## config.mk

```make
export PLATFORM = asap7
export DESIGN_NAME = mux_sel_arbiter
export DESIGN_NICKNAME = d
export VERILOG_FILES = /design/src/rtl/mux_sel_arbiter.sv
export SDC_FILE = /design/constraint.sdc
export NUM_CORES = 1
export LEC_CHECK = 0
export BUFFER_PORTS_ARGS = -buffer_cell BUFx2_ASAP7_75t_R
export CAP_MARGIN = 20
export CORE_MARGIN = 1
export CORE_UTILIZATION = 52
export CORNER = TC
export DETAILED_ROUTE_END_ITERATION = 7
export PLACE_DENSITY = 0.77
export SETUP_SLACK_MARGIN = 40.0
export SYNTH_ARGS = -nofsm -noshare
export SYNTH_HDL_FRONTEND = slang
export SYNTH_SLANG_ARGS = --single-unit
```

## constraint.sdc

```tcl
# times in ps, capacitances in fF
create_clock -name clk -period 310 [get_ports clk]
set_input_delay 93 -clock clk [delete_from_list [all_inputs] [get_ports clk]]
set_output_delay 93 -clock clk [all_outputs]
set_load 1 [all_outputs]
```

## src/rtl/mux_sel_arbiter.sv

```systemverilog
// Round-robin arbiter producing the 4:1 MUX select.
// Bounded hold time forces rotation so no requester starves.
module mux_sel_arbiter #(
  parameter int MAX_HOLD = 8
) (
  input  logic       clk,
  input  logic       rst,
  input  logic [3:0] req,
  output logic [1:0] Sel,
  output logic [3:0] gnt,
  output logic       valid,
  output logic       sel_chg
);

  localparam int HW = $clog2(MAX_HOLD + 1);
  localparam logic [HW-1:0] HMAX = HW'(MAX_HOLD);
  localparam logic [HW-1:0] ONE  = HW'(1);

  typedef enum logic {
    IDLE,
    GRANT
  } state_t;

  state_t          state_q, state_d;
  logic [1:0]      sel_q, sel_d;
  logic [1:0]      ptr_q, ptr_d;
  logic [HW-1:0]   hold_q, hold_d;
  logic [3:0]      gnt_q, gnt_d;
  logic            chg_q, chg_d;

  logic [3:0]      others;
  logic [1:0]      nxt;
  logic [1:0]      new_idx;
  logic            grant_new;

  // First requester at or after start, wrapping 3 -> 0.
  function automatic logic [1:0] pick(
    input logic [3:0] r,
    input logic [1:0] start
  );
    logic [1:0] idx;
    logic       found;
    pick  = start;
    found = 1'b0;
    for (int i = 0; i < 4; i++) begin
      idx = start + 2'(i);
      if (!found && r[idx]) begin
        pick  = idx;
        found = 1'b1;
      end
    end
  endfunction

  // Next-state: grant, release, forced rotation, hold counting.
  always_comb begin
    state_d   = state_q;
    sel_d     = sel_q;
    ptr_d     = ptr_q;
    hold_d    = hold_q;
    chg_d     = 1'b0;
    grant_new = 1'b0;
    new_idx   = sel_q;
    others    = req & ~(4'b0001 << sel_q);
    nxt       = pick(req, sel_q + 2'd1);
    unique case (state_q)
      IDLE: begin
        if (|req) begin
          grant_new = 1'b1;
          new_idx   = pick(req, ptr_q);
        end
      end
      GRANT: begin
        unique case (1'b1)
          !req[sel_q] && |others: begin
            grant_new = 1'b1;
            new_idx   = nxt;
          end
          !req[sel_q] && !(|others): begin
            state_d = IDLE;
            ptr_d   = sel_q + 2'd1;
          end
          req[sel_q] && hold_q == HMAX && |others: begin
            grant_new = 1'b1;
            new_idx   = nxt;
          end
          default: begin
            if (hold_q != HMAX) hold_d = hold_q + ONE;
          end
        endcase
      end
      default: state_d = IDLE;
    endcase
    if (grant_new) begin
      state_d = GRANT;
      sel_d   = new_idx;
      ptr_d   = new_idx + 2'd1;
      hold_d  = ONE;
      chg_d   = 1'b1;
    end
    gnt_d = (state_d == GRANT) ? (4'b0001 << sel_d) : 4'b0000;
  end

  // State and registered outputs.
  always_ff @(posedge clk or posedge rst) begin
    if (rst) begin
      state_q <= IDLE;
      sel_q   <= 2'd0;
      ptr_q   <= 2'd0;
      hold_q  <= '0;
      gnt_q   <= 4'b0000;
      chg_q   <= 1'b0;
    end else begin
      state_q <= state_d;
      sel_q   <= sel_d;
      ptr_q   <= ptr_d;
      hold_q  <= hold_d;
      gnt_q   <= gnt_d;
      chg_q   <= chg_d;
    end
  end

  assign Sel     = sel_q;
  assign gnt     = gnt_q;
  assign valid   = (state_q == GRANT);
  assign sel_chg = chg_q;

endmodule
```

; ---- Word-level counts from Yosys, hierarchy flattened
; Cells that the tools add are included.
[totals]
out_inout_bits = 8
wordCells = 114
register_bits = 14
in_bits = 6
[op_classes]
shifts = 2
reduce_logical = 27
mux = 55
bitwise_logic = 3
n_addsub = 9
n_eq_ne = 3
n_lt_le_gt_ge = 9
[op_table]
columns = op, count
row1 = 2-bit by 3-bit less-than comparator with 1-bit output (second input constant), 9
row2 = 1-bit 2-to-1 mux, 27
row3 = 2-bit 2-to-1 mux, 12
row4 = 4-bit 2-to-1 mux, 5
row5 = 1-bit binary-select mux with 2-bit select, 9
row6 = 1-bit logical AND, 10
row7 = 2-bit by 1-bit adder with 2-bit output (second input constant), 4
row8 = 2-bit adder (second input constant), 4
row9 = 1-bit logical NOT, 8
row10 = 4-bit OR reduction, 2
row11 = 1-bit by 2-bit left shift with 4-bit output (first input constant), 2
row12 = 2-bit nonzero test, 3
row13 = 4-bit by 1-bit adder with 4-bit output (second input constant), 1
row14 = 4-bit bitwise AND, 1
row15 = 4-bit == test (second input constant), 1
row16 = 4-bit != test (second input constant), 1
row17 = 4-bit inverter, 1
row18 = 2-bit one-hot mux with 2 select lines, 1
row19 = 3-bit AND reduction, 1
row20 = 3-bit OR reduction, 1
row21 = 2-bit by 1-bit != test with 1-bit output (second input constant), 1
row22 = 1-bit one-hot mux with 2 select lines, 1
row23 = 2-bit AND reduction, 1
row24 = 2-bit OR reduction, 1
row25 = 1-bit inverter, 1

; ---- Longest topological paths before layout
; Gate-level depths: netlist of run 1.
[logic_depth]
depth_word = 23
mapped_depth = 9
ltp_nobuf = 8

; ---- Worst setup path before layout of run 1
; No wires, ideal clock.
[synth_path]
path_type = in2reg
from = in req[1]
to = reg ptr_q[1]
arrival_ps = 311.5
setup_time_ps = 25.5
n_path_buf = 1
t_required_ps = 284.5
slack_ps = -27.0
stages = 9
path_cell_list = BUFx4f NAND2x1 OA211x2 OR3x1 AND2x2 AOI21x1 INVx1 OR3x1 OAI21x1
[synth_between]
elab_chain_cells = 22
elab_cells_between_ends = 69
classes_between = 1 x add/sub / 43 x mux / 1 x bitwise / 24 x reduce/logical
[synth_lines]
columns = item, line
row1 = start: declaration, 8  ; input logic [3:0] req,
row2 = 1-bit binary-select mux with 2-bit select, 47  ; if (!found && r[idx]) begin
row3 = 1-bit 2-to-1 mux (not written as such), 47
row4 = 1-bit 2-to-1 mux, 47
row5 = 1-bit 2-to-1 mux, 67  ; if (|req) begin
row6 = 1-bit 2-to-1 mux, 65  ; unique case (state_q)
row7 = 1-bit logical NOT, 47
row8 = 1-bit logical AND, 47
row9 = 1-bit 2-to-1 mux, 47
row10 = [... 6 more ...], --
row11 = 1-bit 2-to-1 mux, 65
row12 = 1-bit logical NOT, 47
row13 = 1-bit logical AND, 47
row14 = 2-bit 2-to-1 mux, 47
row15 = 2-bit 2-to-1 mux, 67
row16 = 2-bit one-hot mux with 2 select lines, 65
row17 = 2-bit by 1-bit adder with 2-bit output, 96  ; ptr_d = new_idx + 2'd1;
row18 = 2-bit 2-to-1 mux, 93  ; if (grant_new) begin
row19 = end signal: assignment, 115  ; ptr_q <= ptr_d;
row20 = end: declaration, 26  ; logic [1:0] ptr_q, ptr_d;
; Parallel ways exist; a longest one is shown, timed or not. The select of a mux whose other input is x is not followed.
; A chain may end at the register's enable or synchronous reset.

; ---- Worst setup path in the final report of run 1
[layout_path]
from = reg sel_q[1], in the netlist Sel[1]
to = reg gnt_q[2], in the netlist gnt[2]
[layout_between]
elab_chain_cells = 18
elab_cells_between_ends = 48
classes_between = 4 x add/sub / 2 x shift / 26 x mux / 2 x bitwise / 14 x reduce/logical
[layout_lines]
columns = item, line
row1 = start: declaration, 25  ; logic [1:0] sel_q, sel_d;
row2 = start signal: assignment, 114  ; sel_q <= sel_d;
row3 = branches (longest 15 deep; another with 2-bit by 1-bit adder with 2-bit output), --
row4 = 2-bit 2-to-1 mux (*), 93
row5 = via sel_d[0], 25
row6 = 1-bit by 2-bit left shift with 4-bit output (*), 100  ; gnt_d = (state_d == GRANT) ? (4'b0001 << sel_d) : 4'b0000;
row7 = 4-bit 2-to-1 mux (*), 100
row8 = via gnt_d[2], 28  ; logic [3:0] gnt_q, gnt_d;
row9 = end signal: assignment, 117  ; gnt_q <= gnt_d;
row10 = end: declaration, 28
; Mark *: on every way through the listed nets, which the timed path passes. The select of a mux whose other input is x is not followed.

==> flow_metrics.py, run 1 <==
metrics = {
    "setup_path": {
        "r2r_slack_ps": -4,
        "path_cells": "BUFx6f -> NAND2x2 -> OA211x2 -> OR3x1 -> AND2x2 -> AOI221x1 -> INVx1 -> AND3x1",
        "startpoint": "Sel[1]",
        "crit_slowest_cell": "DFFASRHQNx1",
        "path_class": "flop to flop",
        "r2r-start": "Sel[1]",
        "crit_required_ps": 335,
        "worst_setup_path_end_kind": "flop",
        "reg2reg_to": "gnt[2]",
        "crit_family": "simple AND/OR/NAND/NOR gates",
        "arrival_ps": 338,
        "worst-path-max-fanout": 6,
        "crit_buf_inv": 2,
        "critPathLaunchType": "flop",
        "reg2reg_depth": 8,
        "max_stage_delay_ps": 69,
    },
    "grt": {
        "grt_max_degree": 15,
        "grt_pass1_vias": 1118,
        "grt_util_all_layers": 0.0729,
        "grt_pass1_wl_um": 483,
        "overflow": 0,
    },
    "placed_design": {
        "place.detailed.hpwl_um": 236,
        "post-place-ws_ps": -39.1,
        "gp_congestion": 0.496,
        "place_inst": 189,
        "io_buffers": 13,
    },
    "clocking": {
        "clk_latency_ps": 42,
        "htree_levels": 1,
        "clk_transition_reported_paths_ps": 26,
        "cts_buffers": 3,
        "clockBufferDepth": 2,
        "root_buffer": "BUFx2",
        "cts_sinks": 14,
        "cts_tree": "built",
    },
    "timing": {
        "max_freq_ghz": 3.19,
        "slew_headroom": 0.638,
        "setup_slack_ps": -3.88,
        "period_needed_ps": 314,
        "clock_skew_ps": 3.30,
        "finalCritPeriodShare": 1.01,
        "setup_viol": 2,
        "hold_violations": 0,
        "setup_tns_ps": -5.56,
        "rsz0062_at_grt": "yes",
        "slew_violations": 0,
        "worst_pin_slew_ps": 116,
    },
    "final_layout": {
        "fin_nets": 170,
        "seqCellArea_um2": 5.31,
        "fin_cells": 201,
        "antenna_cells": 0,
        "multi_input_area_um2": 7.84,
        "fillers": 139,
        "layout-drive-gt1-share": 0.448,
        "synthToLayoutAreaGrowth_pct": 34.7,
    },
    "drt": {
        "route.detailed.drc": 0,
        "vias": 1213,
        "routed_wl_um": 297,
        "vias_per_cell": 6.03,
        "m2Wirelength_um": 95,
        "antenna_left": 0,
        "m3WireLength_um": 164,
        "drt-wirelength-per-cell_um": 1.48,
        "drt_iter0_markers": 27,
        "m4WireLength_um": 26,
        "dr.pass1.iters": 2,
    },
    "floorplanning": {
        "die_w_um": 7.33,
        "io_pins": 14,
        "initial_utilization": 0.545,
        "die_area_um2": 53.8,
        "coreArea_um2": 27.1,
        "die_h_um": 7.33,
        "fp-row-count": 19,
    },
    "power_and_ir_drop": {
        "p_sw_mw": 0.160,
        "netSwitchingFraction": 0.387,
        "p_int_mw": 0.253,
        "combPwrFrac": 0.667,
        "seqPwrFrac": 0.242,
        "p_clk_frac": 0.091,
        "p_leak_nw": 14.4,
        "p_per_area_nw_per_um2": 20800,
        "peakVddDrop_v": 0.0125,
    },
    "synthesis": {
        "ys.flop_type": "DFFASRHQNx1",
        "synthCells": 111,
        "postSynth.asyncResetShare": 1.00,
        "synth_area_leaders": "DFFASRHQNx1, AND3x1, AO22x1",
        "synth_seq_area_share": 0.359,
        "avgSynthCellArea_um2": 0.133,
        "synthDistinctLibCells": 35,
        "yosysMostFrequentCell": "INVx1",
        "yosysWarnings": 1,
        "synth_top_area_frac": 0.359,
        "syn-cell-area_um2": 14.8,
        "synthTopCellsByCount": "INVx1, DFFASRHQNx1, AND3x1",
        "yosys.area.top_type": "DFFASRHQNx1",
        "ys_ff_latch": 14,
    },
    "status": {
        "violations": "setup timing",
        "outcome": "complete, but fails checks",
    },
    "min_path": {
        "whs_endpoint": "hold_q[2]",
        "min_path_cells": 2,
        "hp-class": "flop to flop",
        "hp-start": "hold_q[2]",
    },
    "flow_run": {
        "max_cap_violations": 0,
    },
}
registers in the layout, summed over array words and instances (netlist names):
register,cells
Sel,2
gnt,4
hold_q,4
ptr_q,2
sel_chg,1
valid,1
metal layers:
metal  track usage  vias to the layer above  share of wire
M7               0                        -              0
M2           0.151                      651           0.32
M5          0.0189                        0          0.037
M3           0.162                       78           0.55
M6               0                        0              0
M1               -                      468              -
M4          0.0209                       16          0.088
worst min-delay path, stage by stage, from the launching register on:
cell and delay, ps:
DFFASRHQNx1 63, NAND2x1 10, AND3x1 15
cell families after synthesis:
group	synth area share
AND/OR/NAND/NOR	0.217
AO/OA/AOI/OAI	0.276
buffers and inverters	0.111
flip-flops	0.359
XOR/XNOR	0.0335
other	0.00296
power groups by stage:
stage	Clock, mW	Combinational (mW)	Sequential, mW
2_1_floorplan	0	0.182	0.104
3_3_place_gp	0	0.254	0.101
3_5_place_dp	0	0.259	0.102
4_1_cts	0.0380	0.266	0.0996
5_1_grt	0.0399	0.287	0.101
6_report	0.0376	0.276	0.100
stage by stage:
step                      hold WS [ps]  cell area (um2)  power [mW]  utilization
after floorplan                   67.3             15.8       0.286            -
after global placement            71.0             18.7       0.355        0.689
after detailed placement          70.9             18.7       0.360        0.689
after CTS                         69.9             19.4       0.404        0.716
after global routing              71.5             19.9       0.428        0.734
final                             70.3             19.9       0.413        0.734
how the worst max path moves through the flow:
stage | endpoint | slack, ps | depth (start not counted)
finish | gnt[2] | -4 | 8
global placement | ptr_q[1] | -31 | 8
global route | gnt[2] | -8 | 8
detailed placement | ptr_q[1] | -39 | 8
floorplan | ptr_q[1] | -17 | 9
CTS | gnt[2] | 0.5 | 8
area by class of cell:
| cell class | instances | share of cell area |
|---|---|---|
| Multi-Input combinational cell | 70 | 0.394 |
| Tie cell | 14 | 0.0307 |
| Sequential cell | 14 | 0.266 |
| Tap cell | 38 | 0.0556 |
| Timing Repair Buffer | 42 | 0.184 |
| Inverter | 19 | 0.0498 |
| Clock buffer | 4 | 0.0198 |
cells in the final DEF, fill, tap and decap left out, types with 2 or more instances in the layout:
master and n:
AND2x2 3, AND3x1 8, AND4x1 2, AO21x1 5
AO22x1 5, AOI21x1 5, BUFx2 16, BUFx3 26
BUFx6f 3, DFFASRHQNx1 14, INVx1 12, INVx2 4
INVx3 2, NAND2x1 3, NOR2x1 6, OA211x2 2
OA21x2 5, OAI21x1 2, OR2x2 3, OR3x1 6
TIEHIx1 14, XNOR2x2 2
repair_timing:
item                       CTS  global route
setup buffers                4             3
hold buffers                 0             0
pin swaps                    0            10
hold endpoints to repair     0             0
gates cloned                 0             1
resized for setup            0             4
setup endpoints to repair   14            16
No activity file was read; power rests on OpenSTA's default activity.
==> inputs of run 2 (changes only) <==
ABC_AREA = 1   (was default)
CORE_UTILIZATION = 53   (was 52)
==> run 2 against run 1 <==
Against the previous run: the run still ends with setup timing unresolved; critical path depth is 5 higher; largest cell class unchanged; synthesized cell count grew 32%; maximum frequency fell by 13%; hold slack gained 2.5 ps; critical path type unchanged; via count rose by 10%; register-to-register slack got worse by 46 ps; final cell count grew 23%.
==> flow_metrics.py, run 2 <==
metrics = {
    "status": {
        "outcome": "complete, but fails checks",
        "violations": "setup timing",
    },
    "placed_design": {
        "post-place-ws_ps": -72.7,
        "io_buffers": 13,
        "place.detailed.hpwl_um": 250,
        "place_inst": 228,
        "gp_congestion": 0.516,
    },
    "drt": {
        "antenna_left": 0,
        "m2Wirelength_um": 116,
        "drt-wirelength-per-cell_um": 1.32,
        "m3WireLength_um": 180,
        "vias": 1340,
        "dr.pass1.iters": 2,
        "routed_wl_um": 327,
        "drt_iter0_markers": 31,
        "route.detailed.drc": 0,
        "m4WireLength_um": 22,
        "vias_per_cell": 5.40,
    },
    "clocking": {
        "clockBufferDepth": 2,
        "htree_levels": 1,
        "clk_transition_reported_paths_ps": 25,
        "clk_latency_ps": 42,
        "root_buffer": "BUFx2",
        "cts_sinks": 14,
        "cts_buffers": 3,
        "cts_tree": "built",
    },
    "final_layout": {
        "fin_cells": 248,
        "mostFrequentLayoutCells": "BUFx3, NAND2x1, INVx1, OAI21x1",
        "fillers": 147,
        "final_common_cell": "BUFx3",
        "multi_input_area_um2": 11.0,
        "antenna_cells": 0,
        "fin_nets": 213,
        "synthToLayoutAreaGrowth_pct": 33.4,
        "post-route-util": 0.740,
        "seqCellArea_um2": 5.31,
        "layout-drive-gt1-share": 0.442,
    },
    "timing": {
        "setup_viol": 13,
        "max_freq_ghz": 2.78,
        "clock_skew_ps": 3.06,
        "slew_violations": 0,
        "rsz0062_at_grt": "yes",
        "finalCritPeriodShare": 1.16,
        "period_needed_ps": 360,
        "setup_slack_ps": -50.2,
        "setup_tns_ps": -433,
        "hold_violations": 0,
        "worst_pin_slew_ps": 115,
        "slew_headroom": 0.641,
    },
    "synthesis": {
        "synthTopCellsByCount": "INVx1, NAND2x1, OAI21x1",
        "yosys.area.top_type": "DFFASRHQNx1",
        "synthDistinctLibCells": 31,
        "synthCells": 146,
        "ys.flop_type": "DFFASRHQNx1",
        "postSynth.asyncResetShare": 1.00,
        "avgSynthCellArea_um2": 0.126,
        "yosysWarnings": 1,
        "syn-cell-area_um2": 18.3,
        "synth_area_leaders": "DFFASRHQNx1, OAI21x1, NAND2x1",
        "ys_ff_latch": 14,
        "synth_top_area_frac": 0.289,
        "yosysMostFrequentCell": "INVx1",
        "synth_seq_area_share": 0.289,
    },
    "grt": {
        "grt_pass1_wl_um": 548,
        "overflow": 0,
        "grt_pass1_vias": 1315,
        "grt_util_all_layers": 0.0709,
        "grt_max_degree": 15,
    },
    "setup_path": {
        "crit_required_ps": 336,
        "worst-path-max-fanout": 7,
        "path_class": "flop to flop",
        "worst_setup_path_end_kind": "flop",
        "critPathLaunchType": "flop",
        "arrival_ps": 386,
    },
    "floorplanning": {
        "die_area_um2": 62.1,
        "io_pins": 14,
        "initial_utilization": 0.555,
        "coreArea_um2": 33.1,
        "die_h_um": 7.88,
        "die_w_um": 7.88,
        "fp-row-count": 21,
    },
    "min_path": {
        "hp-class": "input pin to async pin",
    },
    "flow_run": {
        "max_cap_violations": 0,
    },
}
==> run 2: cell types whose count changed after synthesis, sizes merged, moves of 4 or more <==
cell   change
INV        +8
NAND2     +18
OA21       -4
OAI21     +13
OR3        -5
AO22       -4
NOR2      +10
AND2       +7
NOR3       +4
==> run 2: logic make-up (layout without fill, tap and decap cells) <==
family | count (synthesis) | after routing | synth area share
other | 1 | 14 | 0.00238
AOI/OAI and AO/OA | 29 | 29 | 0.181
DFF | 14 | 14 | 0.289
xor gates and xnor gates | 5 | 5 | 0.0453
buffers and inverters | 32 | 79 | 0.107
and+or+nand+nor | 65 | 65 | 0.375
==> run 2: path summary, 6_finish.rpt <==
path / cells after the start / startpoint / end / slack [ps]
setup / recovery: 13 / Sel[0] / gnt[1] / -50
hold / removal: 2 / rst / hold_q[3] / 73
setup reg to reg: 13 / Sel[0] / gnt[1] / -50
hold reg to reg: 2 / hold_q[2] / hold_q[2] / 73
max in group asynchronous: 2 / rst / Sel[1] / 213
min in group clk: 2 / hold_q[2] / hold_q[2] / 73
==> run 2: layer usage <==
metal | part of all wire | GRT usage | up-vias
M6 | 0 | 0 | 0
M2 | 0.35 | 0.141 | 720
M1 | - | - | 553
M4 | 0.067 | 0.0201 | 11
M5 | 0.021 | 0.0180 | 0
M3 | 0.55 | 0.163 | 56
M7 | 0 | 0 | -
==> run 2: cell type report <==
type                    count  share of cell area
inverters                  27              0.0590
repair buffers             48               0.182
tie cells                  14              0.0250
clock buffers               4              0.0161
well taps                  42              0.0501
flip-flops and latches     14               0.217
multi-input cells          99               0.451
==> run 2: worst max-delay path: stages (launching register included) <==
cell and delay [ps]:
DFFASRHQNx1 71, BUFx3 29, XNOR2x1 30, INVx2 16
NAND2x2 13, NAND2x2 15, INVx3 11, NAND2x2 17
OAI21x1 18, INVx2 14, NAND2x1 13, XOR2x1 26
OAI21x1 33, AND3x2 35
==> run 2: per-stage QoR <==
stage,instance area [um2],hold slack (ps)
2_1_floorplan,19.0,71.4
3_3_place_gp,22.3,73.1
3_5_place_dp,22.3,75.0
4_1_cts,24.0,72.8
5_1_grt,24.5,74.1
6_report,24.5,72.8
==> run 2: what timing repair did <==
action,in CTS,in global routing
resized for setup,10,7
setup buffers,12,4
hold buffers,0,0
setup endpoints to repair,16,17
pin swaps,12,6
Power of run 2 is left out: the tool's default activity adds up to more than one toggle a clock period on the data nets, which glitch-free logic cannot reach.
==> inputs of run 3 (changes only) <==
CAP_MARGIN = default   (was 20)
REMOVE_ABC_BUFFERS = 1   (was default)
==> run 3 against run 2 <==
Against the previous run: via count rose by 1.7%; maximum frequency fell by 1.6%; critical path depth unchanged; core utilization decreased by 0.44 points; critical endpoint unchanged; sequential cell count is the same; first-iteration DRC count decreased by 100%; the flow still finishes with violations (setup timing); highest routed layer unchanged.
==> flow_metrics.py, run 3 (synthesized netlist as in run 2, its figures left out) <==
metrics = {
    "floorplanning": {
        "die_w_um": 7.88,
        "die_area_um2": 62.1,
        "die_h_um": 7.88,
        "io_pins": 14,
        "initial_utilization": 0.555,
        "coreArea_um2": 33.1,
        "fp-row-count": 21,
    },
    "final_layout": {
        "synthToLayoutAreaGrowth_pct": 32.6,
        "antenna_cells": 0,
        "fillers": 175,
        "final_cell_area_um2": 24.3,
        "fin_nets": 210,
        "final_common_cell": "BUFx3",
        "layout-drive-gt1-share": 0.438,
        "mostFrequentLayoutCells": "BUFx3, INVx1, NAND2x1, OAI21x1",
    },
    "clocking": {
        "clk_transition_reported_paths_ps": 25,
        "root_buffer": "BUFx2",
        "cts_sinks": 14,
        "cts_tree": "built",
        "htree_levels": 1,
        "clockBufferDepth": 2,
        "cts_buffers": 3,
        "clk_latency_ps": 42,
    },
    "drt": {
        "drt-wirelength-per-cell_um": 1.36,
        "antenna_left": 0,
        "routed_wl_um": 334,
        "dr.pass1.iters": 1,
        "vias_per_cell": 5.56,
        "vias": 1363,
        "drt_iter0_markers": 0,
        "route.detailed.drc": 0,
    },
    "setup_path": {
        "crit_slowest_cell": "DFFASRHQNx1",
        "arrival_ps": 392,
        "worst-path-max-fanout": 8,
        "crit_required_ps": 335,
        "cpMostUsedCell": "NAND2x2",
        "path_class": "flop to flop",
        "path_cells": "BUFx6f -> NOR2x2 -> AOI21x1 -> NAND2x2 -> NAND2x2 -> INVx3 -> NAND2x2 -> NOR3x2 -> AND2x2 -> AOI21x1 -> OAI21x1 -> INVx2 -> AND3x2",
        "max_stage_delay_ps": 77,
        "reg2reg_depth": 13,
        "critPathLaunchType": "flop",
        "worst_setup_path_end_kind": "flop",
    },
    "grt": {
        "grt_pass1_wl_um": 554,
        "grt_pass1_vias": 1341,
        "grt_util_all_layers": 0.0712,
        "grt_max_degree": 15,
        "overflow": 0,
    },
    "timing": {
        "finalCritPeriodShare": 1.18,
        "max_freq_ghz": 2.73,
        "slew_headroom": 0.639,
        "setup_viol": 13,
        "clock_skew_ps": 2.89,
        "slew_violations": 0,
        "rsz0062_at_grt": "yes",
        "worst_pin_slew_ps": 115,
        "hold_violations": 0,
        "period_needed_ps": 366,
        "setup_slack_ps": -56.1,
    },
    "status": {
        "violations": "setup timing",
        "outcome": "complete, but fails checks",
    },
    "placed_design": {
        "place.detailed.hpwl_um": 263,
        "io_buffers": 13,
        "placed_cell_area_um2": 22.5,
        "gp_congestion": 0.511,
    },
    "min_path": {
        "hp-class": "input pin to async pin",
    },
    "flow_run": {
        "max_cap_violations": 0,
    },
}
## run 3: area by class of cell
type | instances | area [um2] | area share
Tap cell | 42 | 1.22 | 0.0504
Sequential cell | 14 | 5.31 | 0.218
Tie cell | 14 | 0.612 | 0.0252
Multi-Input combinational cell | 99 | 11.1 | 0.457
Inverter | 27 | 1.43 | 0.0588
Clock buffer | 4 | 0.394 | 0.0162
Timing Repair Buffer | 45 | 4.24 | 0.174
## run 3: metal layers
metal / part of all wire / routed length, um / global-route usage / up-vias
M1: - / - / - / 549
M3: 0.56 / 186 / 0.162 / 45
M4: 0.081 / 27 / 0.0250 / 5
M6: 0 / 0 / 0 / 0
M7: 0 / 0 / 0 / -
M5: 0.012 / 4 / 0.0180 / 0
M2: 0.35 / 116 / 0.140 / 764
## run 3: worst max-delay path, delay by kind of cell, from the launching register on
family / cells / cell delay [ps]
AND/OR/NAND/NOR: 7 / 143
buffers and inverters: 3 / 61
flip-flops: 1 / 77
AO/OA/AOI/OAI: 3 / 63
## run 3: stage by stage
| stage | hold slack, ps | util | instances | TNS (ps) | worst slack, ps |
|---|---|---|---|---|---|
| finish | 73.2 | 0.735 | 245 | -497 | -56.1 |
| CTS | 74.2 | 0.720 | 241 | -455 | -54.5 |
| floorplan | 71.5 | - | 154 | -859 | -101 |
| detailed placement | 75.2 | 0.679 | 231 | -643 | -71.0 |
| global placement | 72.9 | 0.679 | 231 | -535 | -61.0 |
| global route | 75.0 | 0.735 | 245 | -630 | -67.8 |
## run 3: path summary, 6_finish.rpt
| check | startpoint | to | slack, ps |
|---|---|---|---|
| max | Sel[0] | gnt[1] | -56 |
| max in group asynchronous | rst | sel_chg | 212 |
| max reg2reg | Sel[0] | gnt[1] | -56 |
| min reg2reg | hold_q[1] | hold_q[1] | 74 |
| min in group clk | hold_q[1] | hold_q[1] | 74 |
| min | rst | hold_q[3] | 73 |
## run 3: repair_timing
item	in CTS	in global routing
pin swaps	15	3
gates resized for setup	17	3
hold buffers	0	0
setup endpoints to repair	16	17
setup buffers	6	4
Power of run 3 is left out for the same reason.
